<file path="src/rtl/all_pkgs.sv">
// Shared constants and types for the MEM pipeline stage: datapath width,
// RV32 load/store opcodes, funct3 access-size encodings and the MEM FSM states.
package all_pkgs;

  localparam int XLEN = 32;

  localparam logic [6:0] OPC_LOAD  = 7'b0000011;
  localparam logic [6:0] OPC_STORE = 7'b0100011;

  // funct3 encodings shared by loads and stores (BU/HU are load-only)
  localparam logic [2:0] F3_B  = 3'b000;
  localparam logic [2:0] F3_H  = 3'b001;
  localparam logic [2:0] F3_W  = 3'b010;
  localparam logic [2:0] F3_BU = 3'b100;
  localparam logic [2:0] F3_HU = 3'b101;

  typedef enum logic [1:0] {
    IDLE        = 2'd0,
    WAIT_GNT    = 2'd1,
    WAIT_RVALID = 2'd2
  } mem_state_e;

endpackage

</file>
<file path="src/rtl/lsu_align.sv">
// Combinational byte-lane logic for the MEM stage: word address, store lane
// alignment/byte enables, load extraction and misalignment/illegal-size detection.
module lsu_align
  import all_pkgs::*;
#(
  parameter int WIDTH = XLEN
) (
  input  logic             is_load,
  input  logic             is_store,
  input  logic [2:0]       funct3,
  input  logic [WIDTH-1:0] addr,
  input  logic [WIDTH-1:0] store_data,
  input  logic [WIDTH-1:0] rdata,
  output logic [WIDTH-1:0] word_addr,
  output logic [WIDTH-1:0] wdata,
  output logic [3:0]       be,
  output logic [WIDTH-1:0] load_data,
  output logic             fault
);

  logic [7:0]  byte_sel;
  logic [15:0] half_sel;

  assign word_addr = {addr[WIDTH-1:2], 2'b00};
  assign byte_sel  = rdata[{addr[1:0], 3'b000} +: 8];
  assign half_sel  = rdata[{addr[1], 4'b0000} +: 16];

  always_comb begin
    // NOTE: every output gets a default before the case so no path can leave
    // one unassigned; otherwise synthesis infers a latch to hold the old value.
    load_data = '0;
    wdata     = '0;
    be        = 4'b0000;
    fault     = 1'b0;

    if (is_load) begin
      unique case (funct3)
        F3_B:  load_data = {{(WIDTH-8){byte_sel[7]}}, byte_sel};
        F3_BU: load_data = {{(WIDTH-8){1'b0}}, byte_sel};
        F3_H: begin
          fault     = addr[0];
          load_data = {{(WIDTH-16){half_sel[15]}}, half_sel};
        end
        F3_HU: begin
          fault     = addr[0];
          load_data = {{(WIDTH-16){1'b0}}, half_sel};
        end
        F3_W: begin
          fault     = (addr[1:0] != 2'b00);
          load_data = rdata;
        end
        default: fault = 1'b1;
      endcase
    end else if (is_store) begin
      // Data is replicated to every lane; the byte enables pick the real target.
      unique case (funct3)
        F3_B: begin
          be    = 4'b0001 << addr[1:0];
          wdata = {(WIDTH/8){store_data[7:0]}};
        end
        F3_H: begin
          fault = addr[0];
          be    = 4'b0011 << addr[1:0];
          wdata = {(WIDTH/16){store_data[15:0]}};
        end
        F3_W: begin
          fault = (addr[1:0] != 2'b00);
          be    = 4'b1111;
          wdata = store_data;
        end
        default: fault = 1'b1;
      endcase
    end
  end

endmodule

</file>
<file path="src/rtl/mem_stage.sv">
// MEM pipeline stage: drives the data-memory request handshake, stalls the
// front of the pipe until the access completes, and owns the MEM/WB register.
module mem_stage
  import all_pkgs::*;
#(
  parameter int WIDTH = XLEN
) (
  input  logic             clk,
  input  logic             rst,
  input  logic [WIDTH-1:0] mem_alu_result,
  input  logic [WIDTH-1:0] mem_reg_data2,
  input  logic [4:0]       mem_rd,
  input  logic [2:0]       mem_funct3,
  input  logic [6:0]       mem_opcode,
  input  logic             mem_reg_wr_en,
  input  logic             mem_mem_to_reg,
  input  logic [1:0]       mem_wb_sel,
  output logic             dmem_req,
  output logic             dmem_we,
  output logic [WIDTH-1:0] dmem_addr,
  output logic [WIDTH-1:0] dmem_wdata,
  output logic [3:0]       dmem_be,
  input  logic             dmem_gnt,
  input  logic             dmem_rvalid,
  input  logic [WIDTH-1:0] dmem_rdata,
  output logic             mem_stall,
  output logic [WIDTH-1:0] wb_alu_result,
  output logic [WIDTH-1:0] wb_load_data,
  output logic [4:0]       wb_rd,
  output logic             wb_reg_wr_en,
  output logic             wb_mem_to_reg,
  output logic [1:0]       wb_wb_sel,
  output logic             misaligned
);

  mem_state_e       state, state_next;
  logic             is_load, is_store;
  logic             align_fault;
  logic             mem_access;
  logic             load_done;
  logic [WIDTH-1:0] load_data;

  assign is_load    = (mem_opcode == OPC_LOAD);
  assign is_store   = (mem_opcode == OPC_STORE);
  assign mem_access = (is_load || is_store) && !align_fault;

  lsu_align #(.WIDTH(WIDTH)) u_align (
    .is_load    (is_load),
    .is_store   (is_store),
    .funct3     (mem_funct3),
    .addr       (mem_alu_result),
    .store_data (mem_reg_data2),
    .rdata      (dmem_rdata),
    .word_addr  (dmem_addr),
    .wdata      (dmem_wdata),
    .be         (dmem_be),
    .load_data  (load_data),
    .fault      (align_fault)
  );

  // Address, data and enables come straight from EX/MEM, which the stall
  // freezes, so they stay stable while waiting for the grant.
  always_comb begin
    state_next = state;
    dmem_req   = 1'b0;
    dmem_we    = 1'b0;
    mem_stall  = 1'b0;
    load_done  = 1'b0;

    unique case (state)
      IDLE: begin
        if (mem_access) begin
          dmem_req = 1'b1;
          dmem_we  = is_store;
          if (!dmem_gnt) begin
            state_next = WAIT_GNT;
            mem_stall  = 1'b1;
          end else if (is_load) begin
            state_next = WAIT_RVALID;
            mem_stall  = 1'b1;
          end
        end
      end
      WAIT_GNT: begin
        dmem_req  = 1'b1;
        dmem_we   = is_store;
        mem_stall = 1'b1;
        if (dmem_gnt) begin
          if (is_store) begin
            state_next = IDLE;
            mem_stall  = 1'b0;
          end else begin
            state_next = WAIT_RVALID;
          end
        end
      end
      WAIT_RVALID: begin
        mem_stall = 1'b1;
        if (dmem_rvalid) begin
          state_next = IDLE;
          mem_stall  = 1'b0;
          load_done  = 1'b1;
        end
      end
      default: state_next = IDLE;
    endcase

    // Reset wins combinationally too, so the request drops in the reset cycle.
    if (rst) begin
      state_next = IDLE;
      dmem_req   = 1'b0;
      dmem_we    = 1'b0;
      mem_stall  = 1'b0;
      load_done  = 1'b0;
    end
  end

  always_ff @(posedge clk) begin
    // NOTE: sequential state uses non-blocking assignments so every register
    // samples pre-edge values; blocking here would create order-dependent races.
    if (rst) state <= IDLE;
    else     state <= state_next;
  end

  always_ff @(posedge clk) begin
    if (rst) begin
      wb_alu_result <= '0;
      wb_load_data  <= '0;
      wb_rd         <= '0;
      wb_reg_wr_en  <= 1'b0;
      wb_mem_to_reg <= 1'b0;
      wb_wb_sel     <= '0;
      misaligned    <= 1'b0;
    end else begin
      wb_alu_result <= mem_alu_result;
      wb_rd         <= mem_rd;
      wb_wb_sel     <= mem_wb_sel;
      misaligned    <= (state == IDLE) && (is_load || is_store) && align_fault;
      if (load_done) wb_load_data <= load_data;

      // Stall cycles and faulted accesses retire as bubbles.
      if (mem_stall || ((is_load || is_store) && align_fault)) begin
        wb_reg_wr_en  <= 1'b0;
        wb_mem_to_reg <= 1'b0;
      end else begin
        wb_reg_wr_en  <= mem_reg_wr_en && !is_store;
        wb_mem_to_reg <= mem_mem_to_reg && !is_store;
      end
    end
  end

endmodule

</file>
<file path="config.mk">
export PLATFORM = ihp-sg13g2
export DESIGN_NAME = mem_stage
export DESIGN_NICKNAME = d
export VERILOG_FILES = /design/src/rtl/all_pkgs.sv /design/src/rtl/lsu_align.sv /design/src/rtl/mem_stage.sv
export SDC_FILE = /design/constraint.sdc
export NUM_CORES = 1
export LEC_CHECK = 0
export BUFFER_PORTS_ARGS = -buffer_cell sg13g2_buf_2
export CORE_ASPECT_RATIO = 1.1
export CORE_MARGIN = 20
export CORE_UTILIZATION = 35
export DETAILED_ROUTE_END_ITERATION = 8
export PLACE_DENSITY = 0.7
export SETUP_SLACK_MARGIN = 0.05
export SLEW_MARGIN = 20
export SYNTH_ARGS = -nofsm -noshare
export SYNTH_HDL_FRONTEND = slang
export SYNTH_SLANG_ARGS = --single-unit
</file>
<file path="constraint.sdc">
create_clock -name clk -period 3.1 [get_ports clk]
set_input_delay 0.31 -clock clk [delete_from_list [all_inputs] [get_ports clk]]
set_output_delay 0.31 -clock clk [all_outputs]
set_load 0.02 [all_outputs]
</file>
==> qor.yml, run 1 <==
run_status:
  status: "finished, violations left"
  violations: "fanout limit"
die:
  die_area_sq_um: 34300
  taps: 0
  io_pins: 264
  dieHeight_microns: 192
  rows: 39
  fp.dieW_microns: 178
  core_sq_um: 20400
  initial_core_util_pct: 36.2
clock_network:
  cts_setup_buffers: 0
  cts_tree: "done"
  cts.path.max_buffers: 2
  cts_made_buffers: 17
  clock_latency_ns: 0.30
  clock_sinks: 76
  cts_resized: 0
  hold_buffers: 0
  clkTransAtPathRegs_ns: 0.03
  htree_levels: 4
  cts-root-buf: "buf_8"
synthesis:
  synth_most_common_cell: "dfrbpq_1"
  yosys_warnings: 1
  synth_area_per_cell_sq_um: 15.2
  syn_inst: 485
  synthTopCellsByArea: "dfrbpq_1, nor2b_1, o21ai_1"
  synth_top_area_share_pct: 50.5
  ys_seq_elements: 76
  yosysSeqAreaShare_pct: 50.5
  synth.cell_area_sq_um: 7380
  ys.flop_type: "dfrbpq_1"
  ys_types: 30
  synth_largest_area_cell: "dfrbpq_1"
  synthTopCellsByCount: "dfrbpq_1, nor2b_1, o21ai_1"
placement:
  io_buffers: 261
  placed_area_sq_um: 10000
  hpwl_mm: 19.3
  gp_congestion: 0.628
  pre_cts_ws_ns: 1.21
sta:
  tns_ns: 0
  timing.fmax_mhz: 518
  drv_fanout: 1
  finalCriticalPeriod_ns: 1.93
  setup_viol: 0
  period_share_pct: 62.3
  drv_slew: 0
  relSlewSlack_pct: 87.4
  hold_ws_ns: 0.161
  skew_ns: 0.00815
  rsz0062_at_grt: "false"
  finalWorstSetupSlack_ns: 1.17
  hold_viol: 0
  tightest_slew_ns: 0.317
pwr:
  leakagePower_nw: 666
  power_density_nw_per_um2: 251
  ir_drop_uv: 4290
  total_power_mw: 2.72
layout:
  multi_input_area_sq_um: 3040
  fin_nets: 932
  reg_top3: "wb_alu_result: 32 flops, wb_load_data: 32 flops, wb_rd: 5 flops"
  fillCellCount: 1203
  final-seq-area_sq_um: 3720
  areaGrowthSynthToFinish_pct: 46.6
  num_antenna_cells: 0
  final_area_sq_um: 10800
  layout-drive-gt1-share_pct: 34.6
setup_path:
  crit_path_start_kind: "input pin"
  crit_chain: "buf_2, buf_1, buf_1, nor2b_1, buf_1, nand2_1, o21ai_1, nor2b_1, buf_2"
  critical-path-max-stage-delay_ns: 0.21
  crit_top_cell: "buf_1"
  arrival_ns: 1.62
  critPathRequiredTime_ns: 2.79
  endpoint_kind: "primary output"
  criticalPathCategory: "input pin to primary output"
  critPathSlowestCell: "nor2b_1"
  r2r_cells: 7
  crit_path_max_fanout: 8
worst_hold_path:
  hold_path_class: "input pin to flop"
  hold_path_depth: 2
grt:
  grt_max_degree: 17
  grt_first_pass_wirelength_mm: 32.0
  grtUsagemetal3_pct: 14.2
  overflow: 0
  grt_usage_pct: 8.57
  metal4_usage_pct: 0
  use_metal2_pct: 20.8
  antenna_found_initial: 0
  grt_pass1_vias: 4348
  top_usage_layer: "Metal2"
flow_run:
  cap_violations: 0
detailed_routing:
  vias: 4316
  drt_iter0_markers: 267
  drt-wirelength-per-cell_microns: 27.6
  vias_per_cell: 5.30
  drt-total-wl_mm: 22.5
  ant_nets: 0
  drt_pass1_iterations: 4
  drc: 0
==> metrics by stage <==
| stage | std cells | util, % |
|---|---|---|
| 2_1_floorplan | 561 | - |
| 4_1_cts | 815 | 53.1 |
| 3_5_place_dp | 794 | 49.3 |
| 3_3_place_gp | 794 | 49.3 |
| 5_1_grt | 815 | 53.1 |
| 6_report | 815 | 53.1 |
==> kinds of logic after synthesis <==
group | after synthesis | share of synthesized area (%)
compound gates | 130 | 17.1
buf+inv | 79 | 8.14
flops | 76 | 50.5
mux | 8 | 1.97
other cells | 2 | 0.197
simple gates | 190 | 22.2
==> layer usage <==
| metal | routed length [microns] | vias to the layer above |
|---|---|---|
| Metal2 | 11500 | 1954 |
| Metal3 | 10500 | 127 |
| Metal1 | - | 2235 |
| Metal5 | 0 | - |
| Metal4 | 567 | 0 |
==> where the power goes <==
group	internal, mW	total [mW]	switching [mW]
Sequential	1.35	1.36	0.00399
Clock	0.775	1.10	0.328
Combinational	0.113	0.258	0.146
Total	2.24	2.72	0.478
==> critical path, delay by kind of cell <==
family	cells	cell delay [ns]
and+or+nand+nor	3	0.47
AOI/OAI and AO/OA	1	0.06
buffers and inverters	5	0.78
==> worst paths after layout <==
path | start | slack, ns | to
setup / recovery | mem_funct3[0] | 1.17 | dmem_wdata[14]
hold / removal | mem_reg_wr_en | 0.16 | wb_reg_wr_en
setup reg to reg | state[0] | 1.73 | wb_load_data[22]
hold reg to reg | wb_load_data[2] | 0.28 | wb_load_data[2]
==> cell type report <==
| type | instances | share of cell area (%) |
|---|---|---|
| tie cells | 78 | 5.23 |
| flip-flops and latches | 76 | 34.4 |
| repair buffers | 299 | 24.4 |
| multi-input cells | 328 | 28.1 |
| clock inverters | 4 | 0.201 |
| inverters | 13 | 0.654 |
| clock buffers | 17 | 6.93 |
==> layout by cell type (no fill, tap or decap), drive strengths merged <==
master,instances
a21o,4
a21oi,54
a221oi,8
a22oi,9
and2,17
and3,3
buf,316
dfrbpq,76
inv,17
mux2,8
nand2,55
nand2b,4
nand3,7
nand4,3
nor2,19
nor2b,74
nor3,4
nor4,2
o21ai,55
or2,1
or4,1
tiehi,76
tielo,2
Note: power is estimated with default switching activity, not from simulation.
==> run 2: changes to the inputs <==
--- a/config.mk
+++ b/config.mk
@@ -5,12 +5,13 @@
 export SDC_FILE = /design/constraint.sdc
 export NUM_CORES = 1
 export LEC_CHECK = 0
+export ABC_AREA = 1
 export BUFFER_PORTS_ARGS = -buffer_cell sg13g2_buf_2
 export CORE_ASPECT_RATIO = 1.1
 export CORE_MARGIN = 20
 export CORE_UTILIZATION = 35
 export DETAILED_ROUTE_END_ITERATION = 8
-export PLACE_DENSITY = 0.7
+export PLACE_DENSITY = 0.72
 export SETUP_SLACK_MARGIN = 0.05
 export SLEW_MARGIN = 20
 export SYNTH_ARGS = -nofsm -noshare
==> constraint.sdc (replaced) <==
create_clock -name clk -period 1.6 [get_ports clk]
set_input_delay 0.16 -clock clk [delete_from_list [all_inputs] [get_ports clk]]
set_output_delay 0.16 -clock clk [all_outputs]
set_load 0.02 [all_outputs]
==> qor.yml, run 2 <==
sta:
  tns_ns: 0  # unchanged
  skew_ns: 0.00463  # was 0.00815 ns
  setup_viol: 0  # unchanged
  period_share_pct: 88.1
  drv_slew: 0  # unchanged
  relSlewSlack_pct: 85.3  # was 87.4%
  drv_fanout: 1  # unchanged
  finalCriticalPeriod_ns: 1.41
  tightest_slew_ns: 0.368  # was 0.317 ns
  timing.fmax_mhz: 710
  rsz0062_at_grt: "false"  # unchanged
  hold_viol: 0  # unchanged
clock_network:
  cts_made_buffers: 17  # unchanged
  cts_tree: "done"  # unchanged
  htree_levels: 4  # unchanged
  clock_latency_ns: 0.29  # was 0.30 ns
  cts-root-buf: "buf_8"  # unchanged
  cts_resized: 0  # unchanged
  cts_setup_buffers: 0  # unchanged
  clock_sinks: 76  # unchanged
  clkTransAtPathRegs_ns: 0.03  # about the same
  cts.path.max_buffers: 2  # unchanged
layout:
  num_antenna_cells: 0  # unchanged
  fin_nets: 1018  # was 932
  final_util_pct: 53.1  # about the same
  reg_top3: "wb_alu_result: 32 flops, wb_load_data: 32 flops, wb_rd: 5 flops"  # unchanged
  areaGrowthSynthToFinish_pct: 46.0  # was 46.6%
  fillCellCount: 1294  # was 1,203
  fin_cells: 901  # was 815
  layout-drive-gt1-share_pct: 33.5  # was 34.6%
  layout_commonest_cell: "buf_2"  # unchanged
  final_area_sq_um: 11400  # was 10,800 sq um
  layout_common_cells: "buf_2, nand2_1, dfrbpq_1, tiehi, a21oi_1"  # was buf_2, dfrbpq_1, tiehi
synthesis:
  ys.flop_type: "dfrbpq_1"  # unchanged
  synth_most_common_cell: "nand2_1"  # was dfrbpq_1
  synth_area_per_cell_sq_um: 14.1  # was 15.2 sq um
  yosys_warnings: 1  # unchanged
  synth_top_area_share_pct: 47.8  # was 50.5%
  synth.cell_area_sq_um: 7780  # was 7380 sq um
  synthTopCellsByArea: "dfrbpq_1, nand2_1, a21oi_1"  # was dfrbpq_1, nor2b_1, o21ai_1
  yosysSeqAreaShare_pct: 47.8  # was 50.5%
  ys_types: 30  # unchanged
  ys_seq_elements: 76  # unchanged
  syn_inst: 553  # was 485
  synth_largest_area_cell: "dfrbpq_1"  # unchanged
  synthTopCellsByCount: "nand2_1, dfrbpq_1, a21oi_1"  # was dfrbpq_1, nor2b_1, o21ai_1
grt:
  top_usage_layer: "Metal2"  # unchanged
  grt_pass1_vias: 4564  # was 4,348
  use_metal2_pct: 21.7  # was 20.8%
  grtUsagemetal3_pct: 13.0  # was 14.2%
  grt_max_degree: 17  # unchanged
  antenna_found_initial: 0  # unchanged
  overflow: 0  # unchanged
  metal4_usage_pct: 0.112  # was 0%
  grt_first_pass_wirelength_mm: 33.6  # was 32.0 mm
  grt_usage_pct: 8.45  # was 8.57%
detailed_routing:
  drt-wirelength-per-cell_microns: 25.6  # was 27.6 microns
  wl_metal2_mm: 12.5  # was 11.5 mm
  drt-total-wl_mm: 23.0  # was 22.5 mm
  drc: 0  # unchanged
  dr_wl_metal4_microns: 598  # was 567 microns
  drt_iter0_markers: 253  # was 267
  ant_nets: 0  # unchanged
  vias: 4492  # was 4,316
  drt_pass1_iterations: 4  # unchanged
  wl_metal3_mm: 9.96  # was 10.5 mm
  vias_per_cell: 4.99  # was 5.30
setup_path:
  crit_path_max_fanout: 8  # unchanged
  endpoint_kind: "primary output"  # unchanged
  criticalPathCategory: "input pin to primary output"  # unchanged
  crit_chain: "buf_2, nor2_2, nand2_2, nor2_2, nand2_2, inv_2, nand2_1, buf_1, nor2_1, buf_2"  # was buf_2, buf_1, buf_1, nor2b_1, buf_1, nand2_1, o21ai_1, nor2b_1, buf_2
  critPathSlowestCell: "buf_1"  # was nor2b_1
  critPathTopFamily: "simple AND/OR/NAND/NOR gates"  # was buffers and inverters
  arrival_ns: 1.25  # was 1.62 ns
  cp.depth: 10  # was 9
  r2r_cells: 6  # was 7
  crit_path_start_kind: "input pin"  # unchanged
  critPathRequiredTime_ns: 1.44  # was 2.79 ns
  crit_buf_inv: 4  # was 5
  critical-path-max-stage-delay_ns: 0.19  # was 0.21 ns
pwr:
  leakagePower_nw: 692  # was 666 nW
  total_power_mw: 5.24  # was 2.72 mW
  ir_drop_uv: 6880  # was 4290 uV
  power_density_nw_per_um2: 461  # was 251 nW/um^2
run_status:
  status: "finished, violations left"  # unchanged
  violations: "fanout limit"  # unchanged
worst_hold_path:
  hold_path_class: "input pin to flop"  # unchanged
  hold_path_depth: 2  # unchanged
placement:
  dpl.cell_count: 872  # was 794
  io_buffers: 261  # unchanged
  hpwl_mm: 19.5  # was 19.3 mm
  placed_area_sq_um: 10500  # was 10,000 sq um
  gp_congestion: 0.633  # was 0.628
die:
  rows: 40  # was 39
  core_sq_um: 21400  # was 20,400 sq um
  taps: 0  # unchanged
  dieHeight_microns: 196  # was 192 microns
  fp.dieW_microns: 182  # was 178 microns
  initial_core_util_pct: 36.3  # was 36.2%
  die_area_sq_um: 35800  # was 34,300 sq um
  io_pins: 264  # unchanged
flow_run:
  cap_violations: 0  # unchanged
[run 2: cell count changes after synthesis, moves of 6 or more]
cell / delta
nor2_1: +6
and2_1: -17
nor2_2: +6
a221oi_1: -8
nand2_2: +8
nand3_1: +11
nand2_1: +86
a22oi_1: +7
nand2b_1: +12
o21ai_1: -24
nor2b_1: -30
inv_1: +21
[run 2: kinds of logic (layout without fill, tap and decap cells)]
family                 count (synthesis)  count (layout)  synth area share, %
multiplexers                           7               7                 1.63
other                                  2              78                0.187
buffers and inverters                102             374                 10.4
AO/OA/AOI/OAI                         99              99                 12.0
flip-flops                            76              76                 47.8
AND/OR/NAND/NOR                      267             267                 27.9
[run 2: layout make-up]
cell class | count | area (sq um) | share of cell area (%)
clock buffers | 17 | 749 | 6.60
clock inverters | 4 | 21.8 | 0.192
inverters | 40 | 247 | 2.17
multi-input cells | 373 | 3230 | 28.5
flip-flops and latches | 76 | 3720 | 32.8
tie cells | 78 | 566 | 4.98
repair buffers | 313 | 2820 | 24.8
[run 2: power breakdown]
part           switching [mW]  internal (mW)  total [mW]
logic                   0.263          0.211       0.474
registers             0.00758           2.62        2.63
clock network           0.632           1.50        2.13
[run 2: through the flow]
stage / setup slack (ns) / hold WS, ns
final: 0.191 / 0.0275
after global routing: 0.0739 / 0.00444
after CTS: 0.185 / 0.000101
after detailed placement: 0.188 / 0.295
after global placement: 0.218 / 0.294
after floorplan: 0.451 / 0.250
[run 2: worst paths after layout]
kind                                         start                 to  slack (ns)
worst max-delay path                 mem_opcode[2]      dmem_wdata[0]        0.19
worst min-delay path            mem_alu_result[16]  wb_alu_result[16]        0.03
worst max register to register            state[0]   wb_load_data[14]        0.36
worst min register to register     wb_load_data[0]    wb_load_data[0]        0.30
[run 2: layer usage]
metal | part of all wire, % | up-vias
Metal5 | 0 | -
Metal4 | 2.6 | 0
Metal3 | 43 | 114
Metal2 | 54 | 1962
Metal1 | - | 2416
[run 2: timing repair]
action | 4_1_cts | 5_1_grt
hold buffers | 2 | 6
endpoints found under the setup margin | 0 | 0
endpoints found under the hold margin | 2 | 6
[run 2: worst reg2reg max path: cells and delay by family (launching register included)]
kind	cells	stage delay, ns
DFF	1	0.22
and+or+nand+nor	2	0.22
AOI/OAI and AO/OA	1	0.09
buffers and inverters	3	0.59
==> run 3: changes to the inputs <==
--- a/config.mk
+++ b/config.mk
@@ -11,8 +11,10 @@
 export CORE_MARGIN = 20
 export CORE_UTILIZATION = 35
 export DETAILED_ROUTE_END_ITERATION = 8
-export PLACE_DENSITY = 0.72
+export PLACE_DENSITY = 0.69
+export RECOVER_POWER = 50
 export SETUP_SLACK_MARGIN = 0.05
+export SKIP_CTS_REPAIR_TIMING = 1
 export SLEW_MARGIN = 20
 export SYNTH_ARGS = -nofsm -noshare
 export SYNTH_HDL_FRONTEND = slang
==> constraint.sdc (replaced) <==
create_clock -name clk -period 1.3 [get_ports clk]
set_input_delay 0.13 -clock clk [delete_from_list [all_inputs] [get_ports clk]]
set_output_delay 0.13 -clock clk [all_outputs]
set_load 0.02 [all_outputs]
==> qor.yml, run 3 (synthesis gave the netlist of run 2 again) <==
die:
  core_sq_um: 21400  # unchanged
  dieHeight_microns: 196  # unchanged
  fp.dieW_microns: 182  # unchanged
  taps: 0  # unchanged
  initial_core_util_pct: 36.3  # unchanged
  io_pins: 264  # unchanged
  rows: 40  # unchanged
  die_area_sq_um: 35800  # unchanged
layout:
  multi_input_area_sq_um: 3270  # was 3230 sq um
  fillCellCount: 1276  # was 1,294
  fin_cells: 941  # was 901
  areaGrowthSynthToFinish_pct: 52.7  # was 46.0%
  layout-drive-gt1-share_pct: 26.5  # was 33.5%
  final_area_sq_um: 11900  # was 11,400 sq um
  layout_common_cells: "buf_2, nand2_1, buf_1"  # was buf_2, nand2_1, dfrbpq_1, tiehi, a21oi_1
  final-seq-area_sq_um: 3720  # about the same
  num_antenna_cells: 0  # unchanged
  reg_top3: "wb_alu_result: 32 flops, wb_load_data: 32 flops, wb_rd: 5 flops"  # unchanged
  fin_nets: 1058  # was 1,018
  layout_commonest_cell: "buf_2"  # unchanged
grt:
  grt_first_pass_wirelength_mm: 33.2  # was 33.6 mm
  overflow: 0  # unchanged
  grt_max_degree: 17  # unchanged
  grt_pass1_vias: 4630  # was 4,564
  grt_usage_pct: 8.34  # was 8.45%
  antenna_found_initial: 0  # unchanged
sta:
  drv_slew: 0  # unchanged
  tns_ns: 0  # unchanged
  timing.fmax_mhz: 861
  rsz0062_at_grt: "false"  # unchanged
  relSlewSlack_pct: 91.1  # was 85.3%
  finalCriticalPeriod_ns: 1.16
  tightest_slew_ns: 0.222  # was 0.368 ns
  skew_ns: 0.00516  # was 0.00463 ns
  hold_ws_ns: 0.0377  # was 0.0275 ns
  period_share_pct: 89.4
  setup_viol: 0  # unchanged
  finalWorstSetupSlack_ns: 0.138  # was 0.191 ns
  hold_viol: 0  # unchanged
  drv_fanout: 1  # unchanged
placement:
  gp_congestion: 0.635  # was 0.633
  dpl.cell_count: 880  # was 872
  placed_area_sq_um: 10500  # about the same
  hpwl_mm: 19.3  # was 19.5 mm
  pre_cts_ws_ns: 0.0388  # was 0.188 ns
  io_buffers: 261  # unchanged
detailed_routing:
  ant_nets: 0  # unchanged
  dr_wl_metal4_microns: 656  # was 598 microns
  drt_iter0_markers: 267  # was 253
  drt_pass1_iterations: 4  # unchanged
  drc: 0  # unchanged
  vias: 4628  # was 4,492
  vias_per_cell: 4.92  # was 4.99
  drt-total-wl_mm: 24.1  # was 23.0 mm
  wl_metal2_mm: 11.4  # was 12.5 mm
  drt-wirelength-per-cell_microns: 25.6  # about the same
  top_layer: "Metal5"  # was Metal4
  wl_metal3_mm: 12.0  # was 9.96 mm
clock_network:
  clock_sinks: 76  # unchanged
  cts_tree: "done"  # unchanged
  cts.path.max_buffers: 2  # unchanged
  clkTransAtPathRegs_ns: 0.03  # about the same
  cts_made_buffers: 17  # unchanged
  cts-root-buf: "buf_8"  # unchanged
  htree_levels: 4  # unchanged
  clock_latency_ns: 0.30  # was 0.29 ns
setup_path:
  endpoint_kind: "primary output"  # unchanged
  crit_path_max_fanout: 8  # unchanged
  arrival_ns: 1.03  # was 1.25 ns
  critPathRequiredTime_ns: 1.17  # was 1.44 ns
  criticalPathCategory: "input pin to primary output"  # unchanged
  crit_path_start_kind: "input pin"  # unchanged
flow_run:
  cap_violations: 0  # unchanged
run_status:
  status: "finished, violations left"  # unchanged
  violations: "fanout limit"  # unchanged
pwr:
  power_density_nw_per_um2: 549  # was 461 nW/um^2
  leakagePower_nw: 665  # was 692 nW
  ir_drop_uv: 23400  # was 6880 uV
worst_hold_path:
  hold_path_class: "input pin to flop"  # unchanged
## run 3: cell types whose count changed in the layout (fill, tap and decap cells not counted), sizes merged
cell         delta
buf             +9
dlygate4sd3    +31
## run 3: final timing paths
kind              cells after the start               end         startpoint  slack, ns
setup / recovery                      8    dmem_wdata[30]      mem_funct3[1]       0.14
setup reg to reg                      6  wb_load_data[11]           state[0]       0.22
hold reg to reg                       2   wb_load_data[1]    wb_load_data[1]       0.30
hold / removal                        3  wb_alu_result[0]  mem_alu_result[0]       0.04
## run 3: stage by stage
stage | utilization, % | power (mW)
3_5_place_dp | 49.2 | 3.83
3_3_place_gp | 49.2 | 3.83
4_1_cts | 52.8 | 6.50
5_1_grt | 55.5 | 6.73
6_report | 55.5 | 6.52
2_1_floorplan | - | 3.58
## run 3: where the power goes
part	internal (mW)	switching [mW]
combinational	0.304	0.335
sequential	3.23	0.00837
clock	1.85	0.794
## run 3: layer usage
| layer | global-route usage, % | vias to the layer above |
|---|---|---|
| Metal5 | 0 | - |
| Metal4 | 0.0873 | 2 |
| Metal3 | 15.6 | 93 |
| Metal2 | 17.9 | 2038 |
| Metal1 | - | 2495 |
## run 3: worst max-delay path, stage by stage
cell      delay (ns)
buf_2           0.11
nand2b_2        0.14
nor2_1          0.14
buf_4           0.17
a22oi_1         0.06
nand2b_1        0.11
o21ai_1         0.05
buf_2           0.13
## run 3: cell type report
cell class	count	share of cell area, %
tie	78	4.76
multi-input combinational	373	27.6
clock inverter	4	0.183
timing repair buffer	353	27.8
clock buffer	17	6.31
inverter	40	2.08
sequential	76	31.3
